--- config.mk ---
export PLATFORM = asap7
export DESIGN_NAME = move_cmd_ctrl
export DESIGN_NICKNAME = d
export VERILOG_FILES = /design/src/rtl/vga_game_defs_pkg.sv /design/src/rtl/btn_debounce.sv /design/src/rtl/move_cmd_ctrl.sv
export SDC_FILE = /design/constraint.sdc
export NUM_CORES = 1
export LEC_CHECK = 0
export ABC_AREA = 1
export BUFFER_PORTS_ARGS = -buffer_cell BUFx2_ASAP7_75t_R
export CORE_MARGIN = 0.75
export CORE_UTILIZATION = 40
export CORNER = BC
export CTS_BUF_LIST = BUFx16f_ASAP7_75t_R
export CTS_CLUSTER_SIZE = 40
export DETAILED_ROUTE_END_ITERATION = 16
export PLACE_DENSITY_LB_ADDON = 0.08
export SYNTH_ARGS = -nofsm -noshare
export SYNTH_HDL_FRONTEND = slang
export SYNTH_SLANG_ARGS = --single-unit
--- constraint.sdc ---
# times in ps, capacitances in fF
create_clock -name clk -period 599 [get_ports clk]
set_clock_uncertainty 15 [all_clocks]
set_input_delay 89.85 -clock clk [delete_from_list [all_inputs] [get_ports clk]]
set_output_delay 89.85 -clock clk [all_outputs]
set_load 5 [all_outputs]
--- src/rtl/vga_game_defs_pkg.sv ---
// Definitions shared between the move-command front end and the pixel generator:
// mode encodings, move-step width and the sprite playfield limits.
package vga_game_defs_pkg;

    typedef enum logic [1:0] {
        MODE_IDLE = 2'd0,
        MODE_HOLD = 2'd1,
        MODE_FAST = 2'd2
    } mode_e;

    localparam int unsigned STEP_W = 10;
    localparam int unsigned X_MAX  = 639;
    localparam int unsigned Y_MAX  = 479;

    // Magnitude to signed two's-complement step of STEP_W bits.
    function automatic logic signed [STEP_W-1:0] to_step(input int unsigned mag, input logic neg);
        logic signed [STEP_W-1:0] m;
        m = STEP_W'(mag);
        return neg ? -m : m;
    endfunction

endpackage

--- src/rtl/btn_debounce.sv ---
// One push-button input: 2-flop synchronizer followed by a stability counter that
// only lets the debounced level follow after DEBOUNCE_CYCLES consecutive disagreeing cycles.
module btn_debounce #(
    parameter int unsigned DEBOUNCE_CYCLES = 1_000_000
) (
    input  logic clk,
    input  logic reset,
    input  logic btn_raw,
    output logic btn_db
);

    localparam int unsigned CNT_W = (DEBOUNCE_CYCLES > 1) ? $clog2(DEBOUNCE_CYCLES) : 1;
    localparam logic [CNT_W-1:0] CNT_LAST = CNT_W'(DEBOUNCE_CYCLES - 1);

    logic             sync1_q, sync1_d;
    logic             sync2_q, sync2_d;
    logic             db_q, db_d;
    logic [CNT_W-1:0] cnt_q, cnt_d;

    always_comb begin
        sync1_d = btn_raw;
        sync2_d = sync1_q;
        db_d    = db_q;
        cnt_d   = '0;
        if (sync2_q != db_q) begin
            if (cnt_q == CNT_LAST) begin
                db_d = ~db_q;
            end else begin
                cnt_d = cnt_q + 1'b1;
            end
        end
    end

    always_ff @(posedge clk or posedge reset) begin
        if (reset) begin
            sync1_q <= 1'b0;
            sync2_q <= 1'b0;
            db_q    <= 1'b0;
            cnt_q   <= '0;
        end else begin
            sync1_q <= sync1_d;
            sync2_q <= sync2_d;
            db_q    <= db_d;
            cnt_q   <= cnt_d;
        end
    end

    assign btn_db = db_q;

endmodule

--- src/rtl/move_cmd_ctrl.sv ---
// Sprite move-command controller: debounced buttons -> one signed (dx, dy) per taken frame tick,
// offered over valid/ready. Define ACCEL_EN to enable hold-to-accelerate (FAST mode, FAST_STEP).
module move_cmd_ctrl
    import vga_game_defs_pkg::*;
#(
    parameter int unsigned DEBOUNCE_CYCLES = 1_000_000,
    parameter int unsigned STEP            = 5
`ifdef ACCEL_EN
    ,
    parameter int unsigned FAST_STEP       = 10,
    parameter int unsigned ACCEL_FRAMES    = 30
`endif
) (
    input  logic                     clk,
    input  logic                     reset,
    input  logic                     btnU,
    input  logic                     btnL,
    input  logic                     btnD,
    input  logic                     btnR,
    input  logic                     frame_tick,
    input  logic                     mv_ready,
    output logic                     mv_valid,
    output logic signed [STEP_W-1:0] mv_dx,
    output logic signed [STEP_W-1:0] mv_dy,
    output logic [3:0]               btn_state,
    output logic [1:0]               mode
);

    logic [3:0] btn_db;  // {U,L,D,R}

    btn_debounce #(.DEBOUNCE_CYCLES(DEBOUNCE_CYCLES)) u_db_u (.clk(clk), .reset(reset), .btn_raw(btnU), .btn_db(btn_db[3]));
    btn_debounce #(.DEBOUNCE_CYCLES(DEBOUNCE_CYCLES)) u_db_l (.clk(clk), .reset(reset), .btn_raw(btnL), .btn_db(btn_db[2]));
    btn_debounce #(.DEBOUNCE_CYCLES(DEBOUNCE_CYCLES)) u_db_d (.clk(clk), .reset(reset), .btn_raw(btnD), .btn_db(btn_db[1]));
    btn_debounce #(.DEBOUNCE_CYCLES(DEBOUNCE_CYCLES)) u_db_r (.clk(clk), .reset(reset), .btn_raw(btnR), .btn_db(btn_db[0]));

    function automatic logic signed [STEP_W-1:0] axis_step(input logic pos, input logic neg,
                                                           input int unsigned mag);
        if (pos) return to_step(mag, 1'b0);
        if (neg) return to_step(mag, 1'b1);
        return '0;
    endfunction

    logic right, left, down, up, active, take, emit;
    logic [3:0]  dir;
    int unsigned step_mag;

    mode_e                    state_q, state_d;
    logic                     mv_valid_q, mv_valid_d;
    logic signed [STEP_W-1:0] dx_q, dx_d;
    logic signed [STEP_W-1:0] dy_q, dy_d;

`ifdef ACCEL_EN
    localparam int unsigned HC_W = $clog2(ACCEL_FRAMES + 1);
    localparam logic [HC_W-1:0] HC_MAX = HC_W'(ACCEL_FRAMES);
    localparam logic [HC_W-1:0] HC_ONE = HC_W'(1);

    logic [HC_W-1:0] hold_cnt_q, hold_cnt_d;
    logic [3:0]      dir_q, dir_d;
    logic            same_dir;

    function automatic logic [HC_W-1:0] sat_inc(input logic [HC_W-1:0] c);
        return (c >= HC_MAX) ? c : c + HC_ONE;
    endfunction
`endif

    // Opposing buttons on one axis cancel to zero.
    always_comb begin
        right  = btn_db[0] & ~btn_db[2];
        left   = btn_db[2] & ~btn_db[0];
        down   = btn_db[1] & ~btn_db[3];
        up     = btn_db[3] & ~btn_db[1];
        dir    = {up, left, down, right};
        active = |dir;
        take   = frame_tick && (!mv_valid_q || mv_ready);
    end

    always_comb begin
        state_d  = state_q;
        emit     = 1'b0;
        step_mag = STEP;
`ifdef ACCEL_EN
        hold_cnt_d = hold_cnt_q;
        dir_d      = dir_q;
        same_dir   = (dir == dir_q);
`endif
        if (take) begin
            if (!active) begin
                state_d = MODE_IDLE;
`ifdef ACCEL_EN
                hold_cnt_d = '0;
`endif
            end else begin
                emit    = 1'b1;
                state_d = MODE_HOLD;
`ifdef ACCEL_EN
                dir_d      = dir;
                hold_cnt_d = HC_ONE;
                if (same_dir && state_q == MODE_FAST) begin
                    state_d    = MODE_FAST;
                    step_mag   = FAST_STEP;
                    hold_cnt_d = hold_cnt_q;
                end else if (same_dir && state_q == MODE_HOLD) begin
                    if (hold_cnt_q < HC_MAX) begin
                        hold_cnt_d = sat_inc(hold_cnt_q);
                    end else begin
                        state_d    = MODE_FAST;
                        step_mag   = FAST_STEP;
                        hold_cnt_d = hold_cnt_q;
                    end
                end
`endif
            end
        end
    end

    // A load on a taken tick overrides the retire of the previous command.
    always_comb begin
        mv_valid_d = mv_valid_q;
        dx_d       = dx_q;
        dy_d       = dy_q;
        if (mv_valid_q && mv_ready) begin
            mv_valid_d = 1'b0;
        end
        if (emit) begin
            mv_valid_d = 1'b1;
            dx_d       = axis_step(right, left, step_mag);
            dy_d       = axis_step(down, up, step_mag);
        end
    end

    always_ff @(posedge clk or posedge reset) begin
        if (reset) begin
            state_q    <= MODE_IDLE;
            mv_valid_q <= 1'b0;
            dx_q       <= '0;
            dy_q       <= '0;
`ifdef ACCEL_EN
            hold_cnt_q <= '0;
            dir_q      <= '0;
`endif
        end else begin
            state_q    <= state_d;
            mv_valid_q <= mv_valid_d;
            dx_q       <= dx_d;
            dy_q       <= dy_d;
`ifdef ACCEL_EN
            hold_cnt_q <= hold_cnt_d;
            dir_q      <= dir_d;
`endif
        end
    end

    assign mv_valid  = mv_valid_q;
    assign mv_dx     = dx_q;
    assign mv_dy     = dy_q;
    assign btn_state = btn_db;
    assign mode      = state_q;

endmodule
--- asap7_excerpts/config.mk ---
# Excerpt of asap7/config.mk
# The design's config.mk overrides what is set with ?=.
export DONT_USE_CELLS          = *x1p*_ASAP7* *xp*_ASAP7*
export DONT_USE_CELLS          += SDF* ICG*
export IO_PLACER_H             ?= M4
export IO_PLACER_V             ?= M5
export MIN_ROUTING_LAYER       ?= M2
export MIN_CLK_ROUTING_LAYER   ?= M4
export MAX_ROUTING_LAYER       ?= M7
--- asap7_excerpts/tech.lef ---
# Excerpt of asap7/lef/asap7_tech_1x_201209.lef
LAYER M2
  TYPE ROUTING ;
  DIRECTION HORIZONTAL ;
  WIDTH 0.018 ;
  PITCH 0.045 0.036 ;
END M2
LAYER M3
  TYPE ROUTING ;
  DIRECTION VERTICAL ;
  PITCH 0.036 ;
  WIDTH 0.018 ;
END M3
LAYER M4
  TYPE ROUTING ;
  DIRECTION HORIZONTAL ;
  PITCH 0.048 ;
  WIDTH 0.024 ;
END M4
LAYER M5
  TYPE ROUTING ;
  DIRECTION VERTICAL ;
  PITCH 0.048 ;
  WIDTH 0.024 ;
END M5
LAYER M6
  TYPE ROUTING ;
  DIRECTION HORIZONTAL ;
  PITCH 0.064 ;
  WIDTH 0.032 ;
END M6
LAYER M7
  TYPE ROUTING ;
  DIRECTION VERTICAL ;
  PITCH 0.064 ;
  WIDTH 0.032 ;
  TYPE ROUTING ;
  DIRECTION VERTICAL ;
END M7
# Excerpt of asap7/lef/asap7sc7p5t_28_R_1x_220121a.lef
SITE asap7sc7p5t
  CLASS CORE ;
  SIZE 0.054 BY 0.270 ;
END asap7sc7p5t
--- asap7_excerpts/setRC.tcl ---
# Excerpt of asap7/setRC.tcl
# Resistance in kohm and capacitance in fF, per um of wire. Final timing uses extracted values instead.
set_layer_rc -layer M2 -resistance 4.62311E-02 -capacitance 1.84542E-01
set_layer_rc -layer M3 -resistance 3.63251E-02 -capacitance 1.53955E-01
set_layer_rc -layer M4 -resistance 2.03083E-02 -capacitance 1.89434E-01
set_layer_rc -layer M5 -resistance 1.93005E-02 -capacitance 1.71593E-01
set_layer_rc -layer M6 -resistance 1.18619E-02 -capacitance 1.76146E-01
set_layer_rc -layer M7 -resistance 1.25311E-02 -capacitance 1.47030E-01
set_wire_rc -signal -resistance 3.23151E-02 -capacitance 1.73323E-01
set_wire_rc -clock -resistance 5.13971E-02 -capacitance 1.44549E-01
--- asap7_excerpts/cells.lib ---
/* An excerpt, not the whole library; the values are those that the flow read. Cells: for some kinds
   of gate, the type with the most total area after synthesis of the first run. It also covers part
   of the worst setup path after synthesis of the first run. Delay tables are given for some arcs of
   that path. Units and nominal conditions, the same in each file, are given once. Other cells,
   attributes and tables are omitted. */
/* asap7/lib/NLDM/asap7sc7p5t_INVBUF_RVT_FF_nldm_220122.lib.gz */
library (asap7sc7p5t_INVBUF_RVT_FF_nldm_211120) {
  delay_model : table_lookup;
  capacitive_load_unit (1,ff);
  leakage_power_unit : "1pW";
  time_unit : "1ps";
  voltage_unit : "1V";
  input_threshold_pct_fall : 50;
  input_threshold_pct_rise : 50;
  nom_temperature : 0;
  nom_voltage : 0.77;
  output_threshold_pct_fall : 50;
  output_threshold_pct_rise : 50;
  slew_lower_threshold_pct_fall : 10;
  slew_lower_threshold_pct_rise : 10;
  slew_upper_threshold_pct_fall : 90;
  slew_upper_threshold_pct_rise : 90;
  operating_conditions (PVT_0P77V_0C) {
    process : 1;
    temperature : 0;
    voltage : 0.77;
  }
  lu_table_template (delay_template_7x7_x1) {
    variable_1 : input_net_transition;
    variable_2 : total_output_net_capacitance;
  }
  cell (BUFx2_ASAP7_75t_R) {
    area : 0.0729;
    pin (Y) {
      direction : output;
      function : "A";
      timing () {
        related_pin : "A";
        timing_sense : positive_unate;
        timing_type : combinational;
        cell_rise (delay_template_7x7_x1) {
          index_1 ("5, 10, 20, 40, 80, 160, 320");
          index_2 ("1.44, 2.88, 5.76, 11.52, 23.04, 46.08, 92.16");
          values ( \
            "12.833, 15.1458, 19.2469, 27.0069, 42.2618, 72.6543, 133.354", \
            "14.375, 16.6819, 20.7855, 28.5441, 43.7948, 74.1835, 134.892", \
            "17.1077, 19.4002, 23.4934, 31.2509, 46.5124, 76.8973, 137.61", \
            "20.8177, 23.184, 27.2907, 35.1222, 50.3904, 80.7705, 141.482", \
            "25.6039, 28.1015, 32.3042, 40.0777, 55.4388, 85.8452, 146.558", \
            "31.6728, 34.398, 38.8072, 46.5747, 61.8341, 92.0182, 152.527", \
            "38.4882, 41.6179, 46.4592, 54.3858, 69.8277, 100.137, 160.306" \
          );
        }
      }
    }
    pin (A) {
      direction : input;
      capacitance : 0.577042;
      rise_capacitance : 0.577042;
      fall_capacitance : 0.576706;
    }
  }
}
/* asap7/lib/NLDM/asap7sc7p5t_SIMPLE_RVT_FF_nldm_211120.lib.gz */
library (asap7sc7p5t_SIMPLE_RVT_FF_nldm_250407) {
  cell (NAND2x1_ASAP7_75t_R) {
    area : 0.08748;
    cell_leakage_power : 73.0228;
    leakage_power () {
      value : 73.0228;
    }
    pin (Y) {
      direction : output;
      function : "(!A) + (!B)";
    }
    pin (A) {
      direction : input;
      capacitance : 1.07898;
      rise_capacitance : 1.07898;
      fall_capacitance : 1.04531;
    }
    pin (B) {
      direction : input;
      capacitance : 1.08055;
      rise_capacitance : 1.07894;
      fall_capacitance : 1.08055;
    }
  }
  cell (NOR2x1_ASAP7_75t_R) {
    area : 0.08748;
    cell_leakage_power : 45.8729;
    leakage_power () {
      value : 45.8729;
    }
    pin (Y) {
      direction : output;
      function : "(!A * !B)";
    }
    pin (A) {
      direction : input;
      capacitance : 1.08944;
      rise_capacitance : 1.05275;
      fall_capacitance : 1.08944;
    }
    pin (B) {
      direction : input;
      capacitance : 1.10419;
      rise_capacitance : 1.10419;
      fall_capacitance : 1.10223;
    }
  }
}
/* asap7/lib/NLDM/asap7sc7p5t_SEQ_RVT_FF_nldm_220123.lib */
library (asap7sc7p5t_SEQ_RVT_FF_nldm_220123) {
  lu_table_template (delay_template_7x7) {
    variable_1 : input_net_transition;
    variable_2 : total_output_net_capacitance;
  }
  cell (DFFASRHQNx1_ASAP7_75t_R) {
    area : 0.37908;
    leakage_power () {
      value : 190.671;
    }
    pin (QN) {
      direction : output;
      function : "IQN";
      timing () {
        related_pin : "CLK";
        timing_sense : non_unate;
        timing_type : rising_edge;
        cell_fall (delay_template_7x7) {
          index_1 ("5, 10, 20, 40, 80, 160, 320");
          index_2 ("0.72, 1.44, 2.88, 5.76, 11.52, 23.04, 46.08");
          values ( \
            "36.5224, 40.4407, 46.7566, 56.3899, 71.9257, 99.6584, 153.253", \
            "38.0546, 41.9779, 48.2945, 57.9249, 73.4601, 101.169, 154.744", \
            "40.8568, 44.7739, 51.0991, 60.73, 76.2625, 103.966, 157.508", \
            "45.0069, 48.9207, 55.2367, 64.8754, 80.4174, 108.155, 161.747", \
            "50.5199, 54.4289, 60.7485, 70.3828, 85.9414, 113.695, 167.257", \
            "57.7569, 61.6462, 67.9493, 77.5765, 93.1119, 120.851, 174.49", \
            "66.8251, 70.6945, 76.9778, 86.5942, 102.135, 129.85, 183.41" \
          );
        }
      }
    }
    pin (CLK) {
      direction : input;
      capacitance : 0.503152;
      rise_capacitance : 0.503152;
      fall_capacitance : 0.502958;
    }
    pin (D) {
      direction : input;
      capacitance : 0.623429;
      rise_capacitance : 0.623429;
      fall_capacitance : 0.620511;
    }
    pin (RESETN) {
      direction : input;
      capacitance : 0.802909;
      rise_capacitance : 0.802909;
      fall_capacitance : 0.800303;
    }
    pin (SETN) {
      direction : input;
      capacitance : 1.16446;
      rise_capacitance : 1.16211;
      fall_capacitance : 1.16446;
    }
    ff (IQN,IQNN) {
      clear : "!SETN";
      clocked_on : "CLK";
      next_state : "!D";
      preset : "!RESETN";
    }
  }
}
### Yosys cells after proc, flatten, opt, wreduce, memory -nomap -nowiden

Cells that the tools add are included.

* register bits: 115
* input port bits: 8
* word-level logic and storage cells: 81

* $add $sub $neg: 4
* equality and inequality tests: 8
* muxes and demuxes: 31
* bitwise gates (word level): 8
* reductions and logical operators: 10

Operators by type and width (number)
* 20-bit two-way mux: 8
* 20-bit by 1-bit adder with 20-bit output (second input constant): 4
* 20-bit == test (second input constant): 4
* 10-bit two-way mux: 8
* 1-bit two-way mux: 15
* 2-bit AND reduction: 4
* 1-bit bitwise AND: 4
* 1-bit inequality test: 4
* 1-bit inverter: 4
* 4-bit OR reduction: 1
* 1-bit logical AND: 2
* 2-bit nonzero test: 1
* 1-bit zero test: 1
* 1-bit logical OR: 1

### Longest topological paths before layout

Gate-level depths: netlist of the first run.

* depth in word-level cells: 10
* mapped depth: 7
* depth with buffers taken out: 7

### Hierarchy

Synthesis of the first run repeated with hierarchy kept, for this count alone.

* cells, all modules: 703
* area, all modules: 93.443 µm²

By module, submodules not included
* btn_debounce: times used 4, cells each 160, area each 21.476 µm², sequential area each 8.719 µm²
* move_cmd_ctrl: times used 1, cells each 63, area each 7.538 µm², sequential area each 3.033 µm²

### Least setup slack after synthesis of the first run

No wires, ideal clock.

* path type: register to output
* from: register, netlist name mv_dx[8]
* to: output port mv_dx[3]
* arrival: 95.2 ps
* required time: 494.2 ps
* setup slack: 398.9 ps
* stages on the path, launching flop included: 3
* path buffers: 1
* cells stage by stage: DFFASRHQNx1 > INVx1 > BUFx2

RTL lines
* end: declaration: line move_cmd_ctrl.sv:23 `output logic signed [STEP_W-1:0] mv_dx,`

### Cells and area after synthesis of the first run, for the excerpt's cell types

Cells by type
* DFFASRHQNx1: number 100, total area 37.908 µm²
* NOR2x1: number 92, total area 8.048 µm²
* NAND2x1: number 86, total area 7.523 µm²
* BUFx2: number 25, total area 1.822 µm²
* other types (21): number 327, total area 31.289 µm²
* total: number 630, total area 86.591 µm²

### Slew, load and delay along the worst setup path after synthesis of the first run

No wires, ideal clock.

* path type: register to output
* launch clock arrival: 0.0 ps

Arc by arc
* DFFASRHQNx1: pins CLK -> QN, edges rise -> fall, slew at the input 0.0 ps, fanout 1, load capacitance 0.68 fF, arc delay 34.8 ps
* INVx1: pins A -> Y, edges fall -> rise, slew at the input 14.1 ps, fanout 9, load capacitance 9.67 fF, arc delay 31.9 ps
* BUFx2: pins A -> Y, edges rise -> rise, slew at the input 59.1 ps, fanout 1, load capacitance 5.00 fF, arc delay 28.6 ps

* arrival: 95.2 ps
* required time: 494.1 ps
* setup slack: 398.9 ps

==> out/results.ini, run 1 <==
[cts]
clock-sinks = 100
clock_path_buffers = 2
htreeDepth = 3
cts-buffers-inserted = 9
cts_hold_buffers = 0
cts_root_buf = BUFx16f
clock_latency_ps = 39
cts_resized = 0
clk_pin_slew_ps = 11
post_cts.repair.setup_buffers = 0
cts_tree = done

[timing]
rsz0062_at_grt = no
finalSetupTns_ps = 0
worstMarginPinSlew_ps = 299
finalSetupViolCount = 0
fin_crit_sh_pct = 40.9
slew_headroom_pct = 6.55
fin_crit_ps = 245
fmax_mhz = 4090
hold_viol = 0
slew_viol_final = 0

[layout]
stdcell_count = 862
syn_to_final_growth_pct = 13.5
drive_above_1_share_pct = 14.6
filler_cell_count = 1142
final_nets = 757
diodes = 0

[global_routing]
grtUsageTotal_pct = 6.95
grt_max_degree = 76
grt_pass1_vias = 5066
grt_first_pass_wirelength_um = 2390
gr-total-overflow = 0

[route]
wl_per_cell_um = 1.65
drtPass1Iterations = 3
viasPerCell = 6.15
drc = 0
routed_wl_um = 1420
ant_nets = 0
vias = 5301
drt_first_iter_violations = 127

[yosys]
synth_compound_area_share_pct = 12.4
postSynthAreaPerCell_um2 = 0.137
syn_area_um2 = 86.6
synth_comb_area_leader = simple AND/OR/NAND/NOR gates
async_flop_share_pct = 100
synth_xor_xnor_area_share_pct = 1.85
synthAdderAreaFrac_pct = 0
ys_seq_area_share_pct = 43.8
yosys_register_bits = 100
yosys.area_share.simple_pct = 35.1
netlist_instances = 630
ys.flop_type = DFFASRHQNx1
ys_warn_count = 1
synth_cell_types = 25

[die]
rows = 54
die-area_um2 = 263
io_pins = 35
core_area_um2 = 214
start_util_pct = 40.4
fp.dieW_um = 16.2
die_y_um = 16.2

[power_and_ir_drop]
ir_drop_mv = 2.27
p_leak_uw = 0.0432
p_per_area_nw_per_um2 = 4430

[setup_path]
crit_chain = BUFx2 > INVx2 > BUFx3
critPathLaunchType = input pin
critPathMaxStageDelay_ps = 77
cp.required_ps = 637
path_max_fanout = 75
critPathKind = input pin to async pin
reg2reg_setup_slack_ps = 378
ff2ff_path_depth = 4
critPathSlowestCell = INVx2
crit_path_end_kind = async pin
arrival_ps = 283

[placement]
port_buffers = 33
gp_congestion = 0.535
dpl.hpwl_um = 1040
placed_cells = 846

[min_path]
hold_path_depth = 1
min_path_type = flip-flop to flip-flop

[job]
cap_violations = 0

[run_status]
outcome = completed

## area by class of cell
| class | count | area (µm²) | share of cell area, % |
|---|---|---|---|
| inverters | 93 | 4.08 | 4.15 |
| clock buffers | 9 | 2.89 | 2.94 |
| clock inverters | 7 | 0.612 | 0.623 |
| well taps | 108 | 3.15 | 3.21 |
| tie cells | 101 | 4.42 | 4.50 |
| flip-flops and latches | 100 | 37.9 | 38.6 |
| repair buffers | 34 | 2.49 | 2.54 |
| multi-input cells | 410 | 42.7 | 43.5 |
## placed cells by master, fill, tap and decap left out, drive strengths merged, types with 7 or more instances in the layout
| master | netlist | routed |
|---|---|---|
| NAND3 | 28 | 28 |
| OR2 | 7 | 7 |
| NOR3 | 16 | 16 |
| AO21 | 26 | 26 |
| DFFASRHQN | 100 | 100 |
| TIEHI | 1 | 100 |
| OAI21 | 29 | 29 |
| INV | 93 | 100 |
| BUF | 25 | 43 |
| XNOR2 | 7 | 7 |
| AOI21 | 29 | 29 |
| NOR2 | 100 | 100 |
| NAND2 | 92 | 92 |
| AND3 | 39 | 39 |
| OA21 | 13 | 13 |
| AND2 | 14 | 14 |
## critical path, delay by kind of cell
kind | cells | cell delay [ps]
buffers and inverters | 3 | 145
## logic make-up (layout without fill, tap and decap cells)
logic type	after synthesis	after routing
other	2	101
DFF	100	100
buffers and inverters	118	143
AOI/OAI and AO/OA	100	100
xor gates and xnor gates	10	10
and+or+nand+nor	300	300
## state kept, by name (all words and copies together) (netlist names)
name            count
mode                1
mv_dx               3
mv_dy               3
mv_valid            1
u_db_d.btn_db       1
u_db_d.cnt_q       20
u_db_d.sync1_q      1
u_db_d.sync2_q      1
u_db_l.btn_db       1
u_db_l.cnt_q       20
u_db_l.sync1_q      1
u_db_l.sync2_q      1
u_db_r.btn_db       1
u_db_r.cnt_q       20
u_db_r.sync1_q      1
u_db_r.sync2_q      1
u_db_u.btn_db       1
u_db_u.cnt_q       20
u_db_u.sync1_q      1
u_db_u.sync2_q      1
## metal layers
| metal | routed length (µm) | track usage, % | part of all wire (%) | vias up |
|---|---|---|---|---|
| M1 | - | - | - | 2104 |
| M4 | 64 | 1.38 | 4.5 | 31 |
| M6 | 0 | 0 | 0 | 0 |
| M3 | 705 | 13.9 | 50 | 141 |
| M7 | 0 | 0 | 0 | - |
| M2 | 615 | 16.5 | 43 | 3025 |
| M5 | 36 | 2.25 | 2.5 | 0 |
## Yosys cell counts, types with 7 or more instances
master / count / area (µm²)
OA21x2: 13 / 1.33
XNOR2x2: 7 / 1.12
DFFASRHQNx1: 100 / 37.9
NAND2x1: 86 / 7.52
AOI21x1: 29 / 3.38
BUFx2: 25 / 1.82
INVx1: 93 / 4.07
OAI21x1: 29 / 3.38
NOR2x2: 8 / 1.17
AND3x1: 39 / 3.41
NOR2x1: 92 / 8.05
AO21x1: 26 / 2.27
AND2x2: 14 / 1.22
NOR3x1: 16 / 2.57
NAND3x1: 28 / 4.49
## final timing paths
kind                                               to                       from
setup / recovery            u_db_u.cnt_q[1]$_DFF_PP0_                      reset
hold / removal               u_db_d.sync2_q$_DFF_PP0_   u_db_d.sync1_q$_DFF_PP0_
setup reg to reg           u_db_d.cnt_q[19]$_DFF_PP0_  u_db_d.btn_db$_DFFE_PP0P_
hold reg to reg              u_db_d.sync2_q$_DFF_PP0_   u_db_d.sync1_q$_DFF_PP0_
max in group clk                         btn_state[1]  u_db_d.btn_db$_DFFE_PP0P_
min in group asynchronous  u_db_l.cnt_q[14]$_DFF_PP0_                      reset
## per-stage QoR
stage | utilization (%) | hold slack [ps] | total power [µW] | cell area [µm²] | worst slack [ps]
3_3_place_gp | 44.2 | 16.5 | 185 | 94.8 | 331
3_5_place_dp | 44.2 | 17.0 | 185 | 94.8 | 329
6_report | 45.9 | 16.4 | 435 | 98.3 | 354
5_1_grt | 45.9 | 17.7 | 448 | 98.3 | 351
2_1_floorplan | - | 15.8 | 181 | 90.9 | 311
4_1_cts | 45.9 | 17.1 | 440 | 98.3 | 354
## where the power goes
group | total, µW | switching [µW] | internal (µW)
Clock | 253 | 109 | 144
Sequential | 154 | 3.49 | 150
Combinational | 28.1 | 21.5 | 6.61
Power figures use the tool's default switching activity.
==> inputs of run 2 (changes only) <==
==> constraint.sdc (replaced) <==
# times in ps, capacitances in fF
create_clock -name clk -period 240 [get_ports clk]
set_clock_uncertainty 15 [all_clocks]
set_input_delay 36 -clock clk [delete_from_list [all_inputs] [get_ports clk]]
set_output_delay 36 -clock clk [all_outputs]
set_load 5 [all_outputs]
==> run 2 against run 1 <==
Cell count increased by 2.1%. Clock-buffer cell count unchanged. Clock power is 140% higher. Total power is 150% higher. Utilization grew 0.63 points. Via count increased by 1.3%. Largest power group unchanged.
==> out/results.ini, run 2 (synthesized netlist as in run 1, its figures left out) <==
[run_status]
outcome = completed

[global_routing]
grt_max_degree = 75
grt_first_pass_wirelength_um = 2410
grt_pass1_vias = 5110
grtUsageTotal_pct = 7.00
gr-total-overflow = 0

[layout]
drive_above_1_share_pct = 16.6
final_nets = 775
syn_to_final_growth_pct = 15.0
final_util_pct = 46.5
filler_cell_count = 1134
final_cell_mix = DFFASRHQNx1 (100), TIEHIx1 (100), INVx1 (93)
diodes = 0

[setup_path]
crit_path_end_kind = flip-flop
cp-startpoint = u_db_r.cnt_q[0]$_DFF_PP0_
critPathLaunchType = flip-flop
worstReg2RegStart = u_db_r.cnt_q[0]$_DFF_PP0_
arrival_ps = 217
critPathKind = flip-flop to flip-flop
cp.required_ps = 249
path_max_fanout = 9

[timing]
fin_crit_ps = 208
slew_viol_final = 0
slew_headroom_pct = 57.4
finalSetupTns_ps = 0
worstMarginPinSlew_ps = 136
hold_viol = 0
fin_crit_sh_pct = 86.5
worst_slack_ps = 32.4
finalSetupViolCount = 0
rsz0062_at_grt = no
fmax_mhz = 4820

[die]
rows = 54
core_area_um2 = 214
die-area_um2 = 263
die_y_um = 16.2
fp.dieW_um = 16.2
start_util_pct = 40.4
io_pins = 35

[route]
drc = 0
vias = 5368
drtPass1Iterations = 3
wl_m4_um = 73
ant_nets = 0
viasPerCell = 6.10
top_layer = M5
routed_wl_um = 1420
wl_per_cell_um = 1.62
drt_first_iter_violations = 81
wl_m3_um = 706
wl_m2_um = 611

[cts]
cts_tree = done
cts_root_buf = BUFx16f
clk_pin_slew_ps = 10
cts-buffers-inserted = 9
clock_latency_ps = 41
clock_path_buffers = 2
clock-sinks = 100
htreeDepth = 3
post_cts.repair.setup_buffers = 0

[placement]
pre_cts_slack_ps = 34.0
port_buffers = 33
gp_congestion = 0.537
dpl.hpwl_um = 1060

[power_and_ir_drop]
ir_drop_mv = 5.55
p_per_area_nw_per_um2 = 10800
power.total_uw = 1080
p_leak_uw = 0.0440

[job]
cap_violations = 0

[min_path]
hp-start = btnD
min_path_type = input pin to flip-flop

==> run 2: report_power, final <==
group / switching [µW] / leakage [µW] / internal, µW / total, µW
clock network: 265 / 0.00329 / 355 / 619
logic: 54.6 / 0.0305 / 22.1 / 76.7
registers: 8.75 / 0.0102 / 375 / 384
total: 328 / 0.0440 / 752 / 1080
==> run 2: timing repair <==
item,4_1_cts,5_1_grt
endpoints found under the hold margin,6,5
hold buffers,11,3
resized for setup,0,0
==> run 2: final timing paths <==
check | slack, ps | endpoint | cells after the start
worst min register to register | 16 | u_db_r.sync2_q$_DFF_PP0_ | 1
worst max-delay path | 32 | u_db_r.cnt_q[17]$_DFF_PP0_ | 6
min in group asynchronous | 13 | u_db_l.sync1_q$_DFF_PP0_ | 4
worst min-delay path | 3 | u_db_d.sync1_q$_DFF_PP0_ | 3
max in group asynchronous | 152 | u_db_d.cnt_q[6]$_DFF_PP0_ | 4
worst max register to register | 32 | u_db_r.cnt_q[17]$_DFF_PP0_ | 6
==> run 2: routing by layer <==
layer	vias up	GRT usage (%)
M4	30	1.84
M2	3048	16.5
M3	150	14.1
M5	0	1.79
M1	2140	-
M6	0	0
M7	-	0
==> run 2: worst max-delay path, cell delays in order (launching register included) <==
cell         delay, ps
DFFASRHQNx1         51
NOR2x2              19
NAND2x2             29
NOR2x2              16
NAND2x2             15
OAI21x1             27
AOI21x1             16
==> run 2: area by class of cell <==
cell class / instances / area (µm²) / share of cell area (%)
tap: 108 / 3.15 / 3.16
timing repair buffer: 52 / 3.92 / 3.94
tie: 101 / 4.42 / 4.44
inverter: 93 / 4.08 / 4.10
clock buffer: 9 / 2.89 / 2.90
multi-input combinational: 410 / 42.7 / 42.9
sequential: 100 / 37.9 / 38.1
clock inverter: 7 / 0.525 / 0.527
==> run 2: through the flow <==
stage / hold WS (ps) / instance area [µm²] / std cells
2_1_floorplan: 11.0 / 90.9 / 729
3_3_place_gp: 16.1 / 95.2 / 850
3_5_place_dp: 16.4 / 95.2 / 850
4_1_cts: 1.33 / 99.4 / 877
5_1_grt: 1.09 / 99.6 / 880
6_report: 2.66 / 99.6 / 880
==> inputs of run 3 (changes only) <==
--- a/config.mk
+++ b/config.mk
@@ -7,6 +7,8 @@
 export LEC_CHECK = 0
 export ABC_AREA = 1
 export BUFFER_PORTS_ARGS = -buffer_cell BUFx2_ASAP7_75t_R
+export CELL_PAD_IN_SITES_DETAIL_PLACEMENT = 0
+export CELL_PAD_IN_SITES_GLOBAL_PLACEMENT = 1
 export CORE_MARGIN = 0.75
 export CORE_UTILIZATION = 40
 export CORNER = BC
==> run 3 against run 2 <==
First-iteration DRC count grew 8.6%. Worst hold slack lost 2.2 ps. Flip-flop and latch count is the same. Critical path depth is the same. Global-route usage grew 0.060 points. Sequential power is essentially flat. Maximum frequency shrank 0.18%. Final area grew 0.47%. Critical endpoint is now u_db_r.cnt_q[6]$_DFF_PP0_. Largest power group unchanged.
==> out/results.ini, run 3 (synthesized netlist as in run 1, its figures left out) <==
[route]
viasPerCell = 6.10
drc = 0
ant_nets = 0
wl_per_cell_um = 1.64
vias = 5377
wl_m2_um = 614
wl_m4_um = 67
drtPass1Iterations = 2
drt_first_iter_violations = 88
wl_m3_um = 729
routed_wl_um = 1440

[setup_path]
critPathMaxStageDelay_ps = 51
critPathSlowestCell = DFFASRHQNx1
cp.required_ps = 251
critPathKind = flip-flop to flip-flop
crit_chain = NOR2x2 > NAND2x2 > NOR2x2 > NAND2x2 > OAI21x1 > AOI21x1
critPathLaunchType = flip-flop
crit_path_end_kind = flip-flop
arrival_ps = 219
path_delay_family = simple AND/OR/NAND/NOR gates
path_max_fanout = 9
crit_buf_inv = 0

[power_and_ir_drop]
p_per_area_nw_per_um2 = 10900
ir_drop_mv = 5.45
p_leak_uw = 0.0443
power.total_uw = 1090
pwr-share-clk_pct = 57.8
power.share.switching_pct = 30.9
p_comb_share_pct = 7.2
seqPwrFrac_pct = 35.0
power.switching_uw = 338
intPower_uw = 756

[layout]
drive_above_1_share_pct = 16.8
diodes = 0
final_nets = 776
final_cell_mix = DFFASRHQNx1 (100), TIEHIx1 (100), INVx1 (92), NOR2x1 (92), NAND2x1 (86)
syn_to_final_growth_pct = 15.6
finalInstanceArea_um2 = 100
filler_cell_count = 1148

[die]
fp.dieW_um = 16.2
die-area_um2 = 263
io_pins = 35
core_area_um2 = 214
rows = 54
die_y_um = 16.2
start_util_pct = 40.4

[timing]
slew_viol_final = 0
finalSetupTns_ps = 0
fin_crit_ps = 208
finalSetupViolCount = 0
rsz0062_at_grt = no
slew_headroom_pct = 67.0
hold_viol = 0
worstMarginPinSlew_ps = 106
worst_slack_ps = 32.0
fmax_mhz = 4810
fin_crit_sh_pct = 86.7

[placement]
postPlaceCellArea_um2 = 95.5
pre_cts_slack_ps = 34.3
dpl.hpwl_um = 1100
gp_congestion = 0.545
port_buffers = 33

[cts]
cts_tree = done
clock_latency_ps = 41
post_cts.repair.setup_buffers = 0
clock_path_buffers = 2
htreeDepth = 3
cts-buffers-inserted = 9
clock-sinks = 100
clk_pin_slew_ps = 11
cts_root_buf = BUFx16f

[global_routing]
grt_pass1_vias = 5164
grt_max_degree = 33
grtUsageTotal_pct = 7.06
grt_first_pass_wirelength_um = 2430
gr-total-overflow = 0

[min_path]
min_path_type = input pin to async pin

[job]
cap_violations = 0

[run_status]
outcome = completed

[run 3: changes by cell type in the layout (fill, tap and decap cells not counted), sizes merged]
cell,delta
INV,-1
CKINVDC,+1
BUF,+1
[run 3: final timing paths]
path | slack [ps] | endpoint | cells after the start | start
hold / removal | 0.5 | u_db_l.cnt_q[13]$_DFF_PP0_ | 2 | reset
hold reg to reg | 16 | u_db_d.sync2_q$_DFF_PP0_ | 1 | u_db_d.sync1_q$_DFF_PP0_
min in group clk | 3 | u_db_r.sync1_q$_DFF_PP0_ | 3 | btnR
setup reg to reg | 32 | u_db_r.cnt_q[6]$_DFF_PP0_ | 6 | u_db_r.cnt_q[0]$_DFF_PP0_
setup / recovery | 32 | u_db_r.cnt_q[6]$_DFF_PP0_ | 6 | u_db_r.cnt_q[0]$_DFF_PP0_
max in group asynchronous | 138 | mode[0]$_DFFE_PP0P_ | 3 | reset
[run 3: repair_timing]
action                                 CTS  global route
endpoints found under the hold margin    6             0
hold buffers                            12             0
setup endpoints to repair                0             0
gates resized for setup                  0             0
[run 3: metrics by stage]
step	hold WS (ps)	util, %	std cells
after floorplan	11.0	-	729
after global placement	16.0	44.6	853
after detailed placement	16.1	44.6	853
after CTS	0.526	46.7	881
after global routing	1.23	46.7	881
final	0.469	46.7	881
[run 3: final cells by class]
cell class	instances	area [µm²]	share of cell area (%)
tap	108	3.15	3.15
tie	101	4.42	4.41
multi-input combinational	410	42.7	42.7
inverter	93	4.08	4.08
sequential	100	37.9	37.9
timing repair buffer	53	4.10	4.09
clock buffer	9	2.89	2.89
clock inverter	7	0.816	0.816
[run 3: worst register-to-register path: cells and delay by family (launching register included)]
| family | cells | stage delay, ps |
|---|---|---|
| flip-flops | 1 | 51 |
| AND/OR/NAND/NOR | 4 | 82 |
| AO/OA/AOI/OAI | 2 | 46 |
[run 3: power by group through the flow]
stage               logic, µW  registers, µW  clock network, µW
finish                   78.4            383                632
global route             84.2            383                661
CTS                      78.8            384                642
detailed placement       74.4            391                  0
global placement         74.1            391                  0
floorplan                59.8            391                  0
[run 3: layer usage]
layer  global-route usage, %  up-vias  share of wire (%)
M1                         -     2142                  -
M2                      16.6     3056                 43
M3                      14.4      146                 51
M4                      1.51       33                4.6
M5                      2.06        0                2.1
M6                         0        0                  0
M7                         0        -                  0
